[src/rtl/fetch_prefetch_queue.sv]
// ============================================================================
// fetch_prefetch_queue -- instruction fetch unit with credit-limited prefetch
// queue, in-order PC tag FIFO and branch-redirect flush. Rev 1.0
// ============================================================================
`default_nettype none

module fetch_prefetch_queue #(
  parameter logic [63:0] RESET_PC = 64'h0,
  parameter int          DEPTH    = 4
) (
  input  logic        clk,
  input  logic        rst_n,
  output logic        imem_req,
  output logic [63:0] imem_addr,
  input  logic        imem_ready,
  input  logic        imem_rvalid,
  input  logic [31:0] imem_rdata,
  output logic        if_valid,
  output logic [31:0] if_instr,
  output logic [63:0] if_pc,
  input  logic        id_stall,
  input  logic        br_redirect,
  input  logic [63:0] br_addr
);

  localparam int          AW        = (DEPTH > 1) ? $clog2(DEPTH) : 1;
  localparam int          CW        = AW + 1;
  localparam logic [CW:0] DEPTH_W   = (CW + 1)'(DEPTH);
  localparam logic [31:0] NOP_INSTR = 32'h0000_0013;

  logic [63:0]   fetch_pc_q, fetch_pc_d;
  logic [AW-1:0] head_q, head_d, tail_q, tail_d;
  logic [AW-1:0] tag_wr_q, tag_wr_d, tag_rd_q, tag_rd_d;
  logic [CW-1:0] count_q, count_d, outst_q, outst_d, discard_q, discard_d;

  logic [63:0]   ent_pc_q    [DEPTH];
  logic [31:0]   ent_instr_q [DEPTH];
  logic [63:0]   tag_pc_q    [DEPTH];

  logic [CW:0]   w_credit_sum;
  logic          w_accept, w_rsp, w_drop, w_push, w_pop;

  // Credits count both buffered and in-flight entries, so a response always
  // finds a free slot.
  assign w_credit_sum = {1'b0, count_q} + {1'b0, outst_q};
  assign imem_req     = rst_n && !br_redirect && (w_credit_sum < DEPTH_W);
  assign imem_addr    = fetch_pc_q;
  assign w_accept     = imem_req && imem_ready;

  assign w_rsp  = imem_rvalid && (outst_q != '0);
  assign w_drop = br_redirect || (discard_q != '0);
  assign w_push = w_rsp && !w_drop;
  assign w_pop  = if_valid && !id_stall && !br_redirect;

  assign if_valid = (count_q != '0);
  assign if_instr = if_valid ? ent_instr_q[head_q] : NOP_INSTR;
  assign if_pc    = if_valid ? ent_pc_q[head_q]    : RESET_PC;

  always_comb begin
    fetch_pc_d = fetch_pc_q;
    head_d     = head_q;
    tail_d     = tail_q;
    tag_wr_d   = tag_wr_q;
    tag_rd_d   = tag_rd_q;
    count_d    = count_q + CW'(w_push) - CW'(w_pop);
    outst_d    = outst_q + CW'(w_accept) - CW'(w_rsp);
    discard_d  = discard_q;

    if (w_accept) begin
      fetch_pc_d = fetch_pc_q + 64'd4;
      tag_wr_d   = tag_wr_q + AW'(1);
    end
    if (w_rsp) begin
      tag_rd_d = tag_rd_q + AW'(1);
    end
    if (w_rsp && (discard_q != '0)) begin
      discard_d = discard_q - CW'(1);
    end
    if (w_push) begin
      tail_d = tail_q + AW'(1);
    end
    if (w_pop) begin
      head_d = head_q + AW'(1);
    end

    // Flush: everything still in flight is old-path, except a response that
    // is being dropped right now.
    if (br_redirect) begin
      fetch_pc_d = br_addr;
      head_d     = tail_q;
      tail_d     = tail_q;
      count_d    = '0;
      discard_d  = outst_q - CW'(w_rsp);
    end
  end

  always_ff @(posedge clk or negedge rst_n) begin
    if (!rst_n) begin
      fetch_pc_q <= RESET_PC;
      head_q     <= '0;
      tail_q     <= '0;
      tag_wr_q   <= '0;
      tag_rd_q   <= '0;
      count_q    <= '0;
      outst_q    <= '0;
      discard_q  <= '0;
    end else begin
      fetch_pc_q <= fetch_pc_d;
      head_q     <= head_d;
      tail_q     <= tail_d;
      tag_wr_q   <= tag_wr_d;
      tag_rd_q   <= tag_rd_d;
      count_q    <= count_d;
      outst_q    <= outst_d;
      discard_q  <= discard_d;
    end
  end

  always_ff @(posedge clk) begin
    if (w_accept) begin
      tag_pc_q[tag_wr_q] <= fetch_pc_q;
    end
    if (w_push) begin
      ent_pc_q[tail_q]    <= tag_pc_q[tag_rd_q];
      ent_instr_q[tail_q] <= imem_rdata;
    end
  end

endmodule

`default_nettype wire

[config.mk]
export PLATFORM = asap7
export DESIGN_NAME = fetch_prefetch_queue
export DESIGN_NICKNAME = d
export VERILOG_FILES = /design/src/rtl/fetch_prefetch_queue.sv
export SDC_FILE = /design/constraint.sdc
export NUM_CORES = 1
export LEC_CHECK = 0
export BUFFER_PORTS_ARGS = -buffer_cell BUFx2_ASAP7_75t_R
export CAP_MARGIN = 20
export CORE_MARGIN = 1
export CORE_UTILIZATION = 25
export CORNER = BC
export CTS_CLUSTER_SIZE = 28
export DETAILED_ROUTE_END_ITERATION = 8
export GPL_TIMING_DRIVEN = 0
export PLACE_DENSITY = 0.39
export SLEW_MARGIN = 20
export SYNTH_ARGS = -nofsm -noshare
export SYNTH_HDL_FRONTEND = slang
export SYNTH_SLANG_ARGS = --single-unit
[constraint.sdc]
# times in ps, capacitances in fF
create_clock -name clk -period 835 [get_ports clk]
set_input_delay 83.5 -clock clk [delete_from_list [all_inputs] [get_ports clk]]
set_output_delay 83.5 -clock clk [all_outputs]
set_load 3 [all_outputs]
==> impl_metrics.env, run 1 <==
export IMPL_path_class="reg -> out"
export IMPL_fin_crit_ps=405.2
export IMPL_firstDrtPassIters=5
export IMPL_arrival_ps=322
export IMPL_gp_congestion=0.5582
export IMPL_hp_start="br_addr[20]"
export IMPL_synth_area_leader_cell="DFFHQNx1"
export IMPL_async_reset_ff_share_pct=11.23
export IMPL_hold_class="in -> reg"
export IMPL_syn2layout_area_growth_pct=11.74
export IMPL_worstSetupStartpointType="flop"
export IMPL_syn_avg_cell_area_sq_um=0.1272
export IMPL_hold_viol=0
export IMPL_initial_core_util_pct=25.11
export IMPL_ys_ff_latch=721
export IMPL_netlist_area_sq_um=499.5
export IMPL_drt_initial_drc_count=623
export IMPL_vias_per_cell=7.539
export IMPL_drive_above_1_share_pct=41.40
export IMPL_crit_family="buffers and inverters"
export IMPL_dieArea_sq_mm=0.002181
export IMPL_crit_path_frequent_cell="BUFx2"
export IMPL_fin_util_pct=28.05
export IMPL_clkPwrFrac_pct=18.4
export IMPL_grt_max_degree=41
export IMPL_p_per_area_mw_per_mm2=12450
export IMPL_ctsResizeCount=0
export IMPL_reg2reg_depth=8
export IMPL_intPower_mw=4.580
export IMPL_status="finished, final reports clean"
export IMPL_maxCapViolCount=0
export IMPL_rr_startpoint="outst_q[1]"
export IMPL_hpwlAfterDp_um=12040
export IMPL_io_pin_count=264
export IMPL_synth_warning_count=1
export IMPL_fin_tns_setup_ps=0
export IMPL_netlist_area_leader_share_pct=37.36
export IMPL_synth_seq_area_share_pct=43.51
export IMPL_fmax_mhz=2468
export IMPL_path_cells="INVx1, BUFx2, BUFx2, OA211x2, OA21x2, BUFx2"
export IMPL_slowest_stage="DFFASRHQNx1"
export IMPL_hold_end="imem_addr[20]"
export IMPL_p_sw_share_pct=34.10
export IMPL_cts_buffers=43
export IMPL_row_count=165
export IMPL_die_x_um=46.70
export IMPL_clkLatencyLatePin_ps=75
export IMPL_netSwitchingPower_mw=2.370
export IMPL_synthFlopType="DFFHQNx1"
export IMPL_grt_pass1_wl_um=22250
export IMPL_mostFrequentLayoutCell="NAND2x1"
export IMPL_period_share_pct=48.53
export IMPL_fin_skew_ps=9.886
export IMPL_h_tree_depth=2
export IMPL_drt_total_wl_um=16270
export IMPL_io_buffers=263
export IMPL_track_usage_pct=8.657
export IMPL_grt_setup_unrepaired="no"
export IMPL_clockRootBuffer="BUFx16f"
export IMPL_worst_slew_pin_slew_ps=110.4
export IMPL_setup_viol=0
export IMPL_synthCells=3926
export IMPL_nets=4421
export IMPL_p_comb_share_pct=43.4
export IMPL_r2r_end="ent_pc_q[1][54]"
export IMPL_worst_path_buf_inv=4
export IMPL_grt_overflow_total=0
export IMPL_drc=0
export IMPL_via_count=35895
export IMPL_path_max_fanout=10
export IMPL_cp_required_ps=752
export IMPL_cts_sinks=721
export IMPL_core_area_sq_mm=0.001990
export IMPL_routedWlPerCell_um=3.417
export IMPL_slew_headroom_pct=65.49
export IMPL_n_antenna_cell=0
export IMPL_hold_depth=2
export IMPL_path_clk_slew_ps=14
export IMPL_drtAntennaViolNets=0
export IMPL_die_h_um=46.70
export IMPL_synthTopCellsByArea="DFFHQNx1 (37%), OA21x2 (13%), NAND2x1 (11%)"
export IMPL_end_kind="output port"
export IMPL_most_common_layout_cells="NAND2x1 (650), DFFHQNx1 (640), OA21x2 (618), BUFx2 (572), INVx1 (418)"
export IMPL_cts_tree="built"
export IMPL_cts_path_max_buffers=3
export IMPL_leakagePower_nw=349.5
export IMPL_cpPeakStageDelay_ps=68
export IMPL_sequentialPowerShare_pct=38.2
export IMPL_ir_drop_mv=2.762
export IMPL_regToRegSetupSlack_ps=522
export IMPL_slew_viol_final=0
export IMPL_grt_pass1_vias=31469
export IMPL_synth_cell_types=38
[worst max path at each step]
| stage | from | endpoint | slack (ps) | cells after the start |
|---|---|---|---|---|
| 2_1_floorplan | imem_rvalid | count_q[2] | 553 | 9 |
| 3_3_place_gp | rst_n | tag_pc_q[2][16] | 357 | 8 |
| 3_5_place_dp | rst_n | tag_pc_q[1][49] | 463 | 9 |
| 4_1_cts | head_q[1] | if_pc[43] | 404 | 6 |
| 5_1_grt | head_q[1] | if_pc[44] | 405 | 6 |
| 6_report | head_q[1] | if_pc[44] | 430 | 6 |
[synth_stat cells, drive strengths merged, types with 2 or more instances]
library cell / n
OA21: 618
AO22: 6
AO31: 2
AND2: 86
AND3: 19
AOI211: 7
AO21: 321
DFFASRHQN: 81
OR5: 12
AOI21: 7
OR4: 36
NAND2: 650
FA: 2
INV: 418
DFFHQN: 640
OA211: 268
XNOR2: 14
NOR2: 155
AO221: 22
BUF: 317
OR3: 47
XOR2: 2
OAI21: 7
NOR3: 9
OR2: 141
AO222: 6
AND4: 4
AO32: 19
AND5: 4
MAJ: 2
[routing by layer]
| layer | global-route usage (%) | up-vias | wire (um) |
|---|---|---|---|
| M7 | 0 | - | 0 |
| M4 | 1.330 | 200 | 733 |
| M2 | 22.18 | 20826 | 7593 |
| M6 | 0 | 0 | 0 |
| M1 | - | 13645 | - |
| M5 | 1.221 | 0 | 299 |
| M3 | 17.28 | 1224 | 7642 |
[registers in the layout, summed over array words and instances, names as in the netlist]
signal	count
tag_rd_q	2
head_q	2
tail_q	2
imem_addr	64
ent_pc_q	256
count_q	3
tag_wr_q	2
tag_pc_q	256
discard_q	3
outst_q	3
ent_instr_q	128
[power by group through the flow]
stage	combinational, mW	clock [mW]	sequential (mW)
4_1_cts	3.05	1.30	2.66
2_1_floorplan	2.45	0	2.67
3_5_place_dp	3.04	0	2.70
6_report	3.02	1.28	2.65
3_3_place_gp	3.04	0	2.70
5_1_grt	3.18	1.33	2.68
[what timing repair did]
item / 4_1_cts / 5_1_grt
endpoints found under the hold margin: 1 / 0
setup buffers: 0 / 0
hold buffers: 1 / 0
[through the flow]
stage          instances  hold WS (ps)  total power [mW]  instance area, sq um  setup WS [ps]
2_1_floorplan       4006         43.36             5.118                 503.0          553.2
3_3_place_gp        4682         44.31             5.739                 534.2          357.1
3_5_place_dp        4684         44.24             5.740                 534.9          462.7
4_1_cts             4761         5.908             7.006                 558.1          404.0
5_1_grt             4761         11.68             7.195                 558.1          405.3
6_report            4761         19.83             6.950                 558.1          429.8
[worst reg2reg max path, stage by stage, from the launching register on]
cell	delay, ps
DFFASRHQNx1	60
AND2x2	29
AO21x1	28
OR3x1	41
OR3x1	42
BUFx2	37
BUFx2	35
OR2x2	21
OA21x2	12
[cell type report]
| class | instances | area (sq um) |
|---|---|---|
| fill | 9375 | 1431 |
| multi-input combinational | 2469 | 240.1 |
| sequential | 721 | 217.3 |
| buffer | 317 | 23.72 |
| clock buffer | 69 | 21.83 |
| timing repair buffer | 266 | 19.90 |
| inverter | 418 | 18.28 |
| tap | 413 | 12.04 |
| tie | 81 | 3.543 |
| clock inverter | 7 | 1.356 |
[kinds of logic (layout without fill, tap and decap cells)]
family | count (synthesis) | after routing | share of synthesized area (%)
AOI/OAI and AO/OA | 1286 | 1286 | 26.72
and+or+nand+nor | 1163 | 1163 | 20.71
buffers and inverters | 735 | 1077 | 8.409
DFF | 721 | 721 | 43.51
xor gates and xnor gates | 16 | 16 | 0.5137
adders and majority gates | 4 | 4 | 0.1343
other | 1 | 81 | 0.008757
(Power assumes the default switching activity.)
==> run 2, diff against run 1 <==
PLACE_DENSITY = 0.4   (was 0.39)
clock period = 340 ps   (was 835 ps; I/O delays follow)
==> impl_metrics.env, run 2 (synthesis gave the netlist of run 1 again) <==
export IMPL_grt_setup_unrepaired="no"
export IMPL_path_class="in -> reg"
export IMPL_grt_pass1_wl_um=22750
export IMPL_grt_overflow_total=0
export IMPL_final_area_sq_um=584.6
export IMPL_firstDrtPassIters=5
export IMPL_path_max_fanout=40
export IMPL_nets=4772
export IMPL_regToRegSetupSlack_ps=28
export IMPL_cts_path_max_buffers=3
export IMPL_drtAntennaViolNets=0
export IMPL_row_count=165
export IMPL_finalPower_mw=17.34
export IMPL_instances_no_fill=5116
export IMPL_dieArea_sq_mm=0.002181
export IMPL_drive_above_1_share_pct=45.86
export IMPL_grt_max_degree=41
export IMPL_via_count=37631
export IMPL_track_usage_pct=8.804
export IMPL_hold_depth=5
export IMPL_fin_util_pct=29.38
export IMPL_place_area_sq_um=534.9
export IMPL_top_regs="ent_pc_q (256), tag_pc_q (256), ent_instr_q (128)"
export IMPL_setup_viol=0
export IMPL_fin_skew_ps=11.99
export IMPL_period_share_pct=95.31
export IMPL_cts_sinks=721
export IMPL_cts_tree="built"
export IMPL_mostFrequentLayoutCell="BUFx2"
export IMPL_hp_start="br_addr[51]"
export IMPL_io_pin_count=264
export IMPL_cts_buffers=43
export IMPL_worst_slew_pin_slew_ps=109.5
export IMPL_drt_total_wl_um=16470
export IMPL_fin_crit_ps=324.0
export IMPL_slew_viol_final=0
export IMPL_die_h_um=46.70
export IMPL_cp_required_ps=398
export IMPL_r2r_end="ent_pc_q[1][45]"
export IMPL_core_area_sq_mm=0.001990
export IMPL_grt_pass1_vias=33369
export IMPL_drc=0
export IMPL_vias_per_cell=7.356
export IMPL_hpwlAfterDp_um=11940
export IMPL_cpPeakStageDelay_ps=44
export IMPL_gp_congestion=0.5556
export IMPL_slowest_stage="BUFx2"
export IMPL_end_kind="flop"
export IMPL_routedWlPerCell_um=3.219
export IMPL_path_cells="BUFx2, BUFx2, BUFx2, BUFx3, BUFx2, BUFx16f, AND5x1, NAND2x1, BUFx2, BUFx2, AOI211x1, AO221x1, BUFx2"
export IMPL_reg2reg_depth=8
export IMPL_clockRootBuffer="BUFx16f"
export IMPL_n_antenna_cell=0
export IMPL_io_buffers=263
export IMPL_fill_cells=9495
export IMPL_leakagePower_nw=367.1
export IMPL_slew_headroom_pct=65.78
export IMPL_path_clk_slew_ps=18
export IMPL_hold_end="imem_addr[51]"
export IMPL_die_x_um=46.70
export IMPL_rr_startpoint="outst_q[1]"
export IMPL_worstSetupStartpointType="primary input"
export IMPL_hold_slack_ps=10.79
export IMPL_hold_viol=0
export IMPL_syn2layout_area_growth_pct=17.03
export IMPL_status="finished, final reports clean"
export IMPL_ir_drop_mv=6.741
export IMPL_arrival_ps=382
export IMPL_h_tree_depth=2
export IMPL_crit_path_frequent_cell="BUFx2"
export IMPL_p_per_area_mw_per_mm2=29660
export IMPL_fmax_mhz=3086
export IMPL_drt_initial_drc_count=588
export IMPL_clkLatencyLatePin_ps=78
export IMPL_initial_core_util_pct=25.11
export IMPL_dp_cells=4684
export IMPL_most_common_layout_cells="BUFx2 (909), NAND2x1 (650), DFFHQNx1 (640), OA21x2 (618), INVx1 (417)"
export IMPL_maxCapViolCount=0
export IMPL_hold_class="in -> reg"
[run 2: cell types whose count changed in the layout (fill, tap and decap cells not counted), moves of 2 or more]
cell          before  now
BUFx8              6    1
CKINVDCx5p33       3    1
BUFx3              9   21
BUFx2            572  909
BUFx4f             9   17
BUFx24            38   40
INVx6              0    2
INVx3              1    3
[run 2: worst max-delay path: cells and delay by family]
kind                   cells  cell delay [ps]
and+or+nand+nor            2               68
buffers and inverters      9              206
AOI/OAI and AO/OA          2               38
[run 2: metrics by stage]
| step | setup slack (ps) | TNS, ps |
|---|---|---|
| final | 15.96 | 0 |
| after global routing | 0.8966 | 0 |
| after detailed placement | 18.83 | 0 |
| after global placement | -91.42 | -23527 |
| after floorplan | 66.82 | 0 |
| after CTS | 0.4842 | 0 |
[run 2: how the worst max path moves through the flow]
stage / from / slack [ps] / endpoint
after CTS: head_q[0] / 0.5 / if_pc[30]
after global placement: rst_n / -91 / tag_pc_q[2][16]
after detailed placement: rst_n / 19 / tag_pc_q[2][16]
final: rst_n / 16 / imem_addr[23]
after floorplan: outst_q[1] / 67 / count_q[2]
after global routing: head_q[0] / 0.9 / if_pc[28]
[run 2: timing repair]
item,in CTS,in global routing
hold endpoints to repair,278,0
setup buffers,5,0
gates cloned,0,0
gates resized for setup,7,3
setup endpoints to repair,96,7
hold buffers,348,0
[run 2: power breakdown]
part | leakage (nW) | internal [mW] | switching, mW
Combinational | 240 | 3.82 | 3.80
Clock | 23.3 | 1.94 | 1.28
Sequential | 104 | 5.67 | 0.832
[run 2: routing by layer]
| layer | track usage (%) | routed length [um] | share of wire, % | vias to the layer above |
|---|---|---|---|---|
| M7 | 0 | 0 | 0 | - |
| M6 | 0 | 0 | 0 | 0 |
| M5 | 1.278 | 331 | 2.0 | 0 |
| M4 | 1.531 | 848 | 5.1 | 214 |
| M3 | 17.95 | 7840 | 48 | 1378 |
| M2 | 21.93 | 7451 | 45 | 21688 |
| M1 | - | - | - | 14351 |
[run 2: area by class of cell]
type | instances | area, sq um | area share (%)
Multi-Input combinational cell | 2469 | 240.2 | 41.10
Sequential cell | 721 | 217.3 | 37.18
Timing Repair Buffer | 618 | 45.64 | 7.806
Buffer | 316 | 23.75 | 4.063
Clock buffer | 70 | 22.28 | 3.811
Inverter | 418 | 18.30 | 3.130
Tap cell | 413 | 12.04 | 2.060
Tie cell | 81 | 3.543 | 0.6060
Clock inverter | 10 | 1.473 | 0.2519
==> run 3, diff against run 2 <==
CTS_CLUSTER_SIZE = default   (was 28)
PLACE_DENSITY = 0.39   (was 0.4)
clock period = 330 ps   (was 340 ps; I/O delays follow)
==> impl_metrics.env, run 3 (synthesis gave the netlist of run 1 again) <==
export IMPL_status="finished, final reports clean"
export IMPL_mostFrequentLayoutCell="BUFx2"
export IMPL_top_regs="ent_pc_q (256), tag_pc_q (256), ent_instr_q (128)"
export IMPL_gp_congestion=0.5582
export IMPL_drt_m2_wl_um=7681
export IMPL_drt_total_wl_um=16490
export IMPL_track_usage_pct=8.779
export IMPL_fmax_mhz=3178
export IMPL_die_h_um=46.70
export IMPL_fin_tns_setup_ps=0
export IMPL_grt_pass1_wl_um=22710
export IMPL_syn2layout_area_growth_pct=16.92
export IMPL_h_tree_depth=2
export IMPL_leakagePower_nw=366.3
export IMPL_cts_tree="built"
export IMPL_clockRootBuffer="BUFx16f"
export IMPL_drt_initial_drc_count=614
export IMPL_fin_crit_ps=314.6
export IMPL_initial_core_util_pct=25.11
export IMPL_nets=4771
export IMPL_cp_required_ps=393
export IMPL_worst_slew_pin_slew_ps=113.7
export IMPL_path_class="reg -> reg"
export IMPL_grt_setup_unrepaired="no"
export IMPL_final_area_sq_um=584.0
export IMPL_ir_drop_mv=6.688
export IMPL_worstSetupStartpointType="flop"
export IMPL_m3WireLength_um=7802
export IMPL_hold_class="in -> reg"
export IMPL_layout_setup_ws_ps=15.36
export IMPL_clkLatencyLatePin_ps=75
export IMPL_row_count=165
export IMPL_period_share_pct=95.35
export IMPL_cts_sinks=721
export IMPL_grt_pass1_vias=33066
export IMPL_dieArea_sq_mm=0.002181
export IMPL_drtAntennaViolNets=0
export IMPL_p_per_area_mw_per_mm2=30470
export IMPL_cts_buffers=43
export IMPL_slew_headroom_pct=64.47
export IMPL_fin_util_pct=29.35
export IMPL_arrival_ps=377
export IMPL_most_common_layout_cells="BUFx2 (906), NAND2x1 (650), DFFHQNx1 (640), OA21x2 (618), INVx1 (417)"
export IMPL_fill_cells=9575
export IMPL_regArea_sq_um=217.3
export IMPL_die_x_um=46.70
export IMPL_hpwlAfterDp_um=12040
export IMPL_multi_input_area_sq_um=240.2
export IMPL_slew_viol_final=0
export IMPL_maxCapViolCount=0
export IMPL_drive_above_1_share_pct=45.81
export IMPL_wl_m4_um=720
export IMPL_place_area_sq_um=534.9
export IMPL_end_kind="flop"
export IMPL_grt_overflow_total=0
export IMPL_core_area_sq_mm=0.001990
export IMPL_io_buffers=263
export IMPL_hold_viol=0
export IMPL_fin_skew_ps=10.32
export IMPL_firstDrtPassIters=4
export IMPL_via_count=37513
export IMPL_routedWlPerCell_um=3.226
export IMPL_n_antenna_cell=0
export IMPL_drc=0
export IMPL_path_clk_slew_ps=13
export IMPL_grt_max_degree=41
export IMPL_setup_viol=0
export IMPL_vias_per_cell=7.340
export IMPL_dp_slack_ps=8.150
export IMPL_io_pin_count=264
export IMPL_cts_path_max_buffers=3
export IMPL_path_max_fanout=10
[run 3: cell types whose count changed in the layout (fill, tap and decap cells not counted), moves of 2 or more]
cell / change
BUFx4f: -8
BUFx8: +5
INVx6: -2
INVx3: -2
BUFx24: -2
BUFx2: -3
CKINVDCx5p33: +2
BUFx3: +4
[run 3: final timing paths]
check | slack [ps] | cells after the start | start | endpoint
min in group asynchronous | 14 | 5 | rst_n | imem_addr[61]
worst max-delay path | 15 | 8 | outst_q[1] | ent_pc_q[1][54]
worst max register to register | 15 | 8 | outst_q[1] | ent_pc_q[1][54]
worst min-delay path | 10 | 4 | br_addr[61] | imem_addr[61]
worst min register to register | 45 | 2 | ent_instr_q[1][11] | ent_instr_q[1][11]
max in group asynchronous | 233 | 6 | rst_n | imem_addr[28]
[run 3: metal layers]
layer | up-vias | track usage [%] | part of all wire [%]
M5 | 0 | 1.176 | 1.7
M6 | 0 | 0 | 0
M7 | - | 0 | 0
M2 | 21692 | 22.41 | 47
M4 | 194 | 1.279 | 4.4
M3 | 1282 | 17.70 | 47
M1 | 14345 | - | -
[run 3: what timing repair did]
action                                  in CTS  in global routing
endpoints found under the setup margin      97                  6
setup buffers                                5                  0
hold endpoints to repair                   277                  0
resized for setup                           13                  1
hold buffers                               347                  0
[run 3: final cells by class]
cell class,count,area share (%)
clock inverters,7,0.2322
plain buffers,316,4.077
inverters,418,3.133
clock buffers,69,3.737
multi-input cells,2469,41.14
well taps,413,2.062
tie cells,81,0.6067
flip-flops and latches,721,37.21
repair buffers,617,7.802
[run 3: worst max-delay path, cell delays in order (launching register included)]
cell         delay, ps
DFFASRHQNx1         60
AND2x2              29
AO21x1              28
OR3x1               41
OR3x1               41
BUFx2               36
BUFx2               33
OR2x2               20
OA21x2              12
[run 3: where the power goes]
group | leakage, nW | internal (mW) | switching, mW
sequential | 104 | 5.85 | 0.860
combinational | 240 | 3.94 | 3.91
clock | 22.6 | 1.95 | 1.28
total | 366 | 11.7 | 6.05
[run 3: metrics by stage]
stage	power [mW]	hold WS (ps)	cells
floorplan	12.95	16.10	4006
global placement	14.52	44.31	4682
detailed placement	14.52	38.83	4684
CTS	17.93	0.04168	5111
global route	18.41	5.832	5111
finish	17.79	9.558	5111
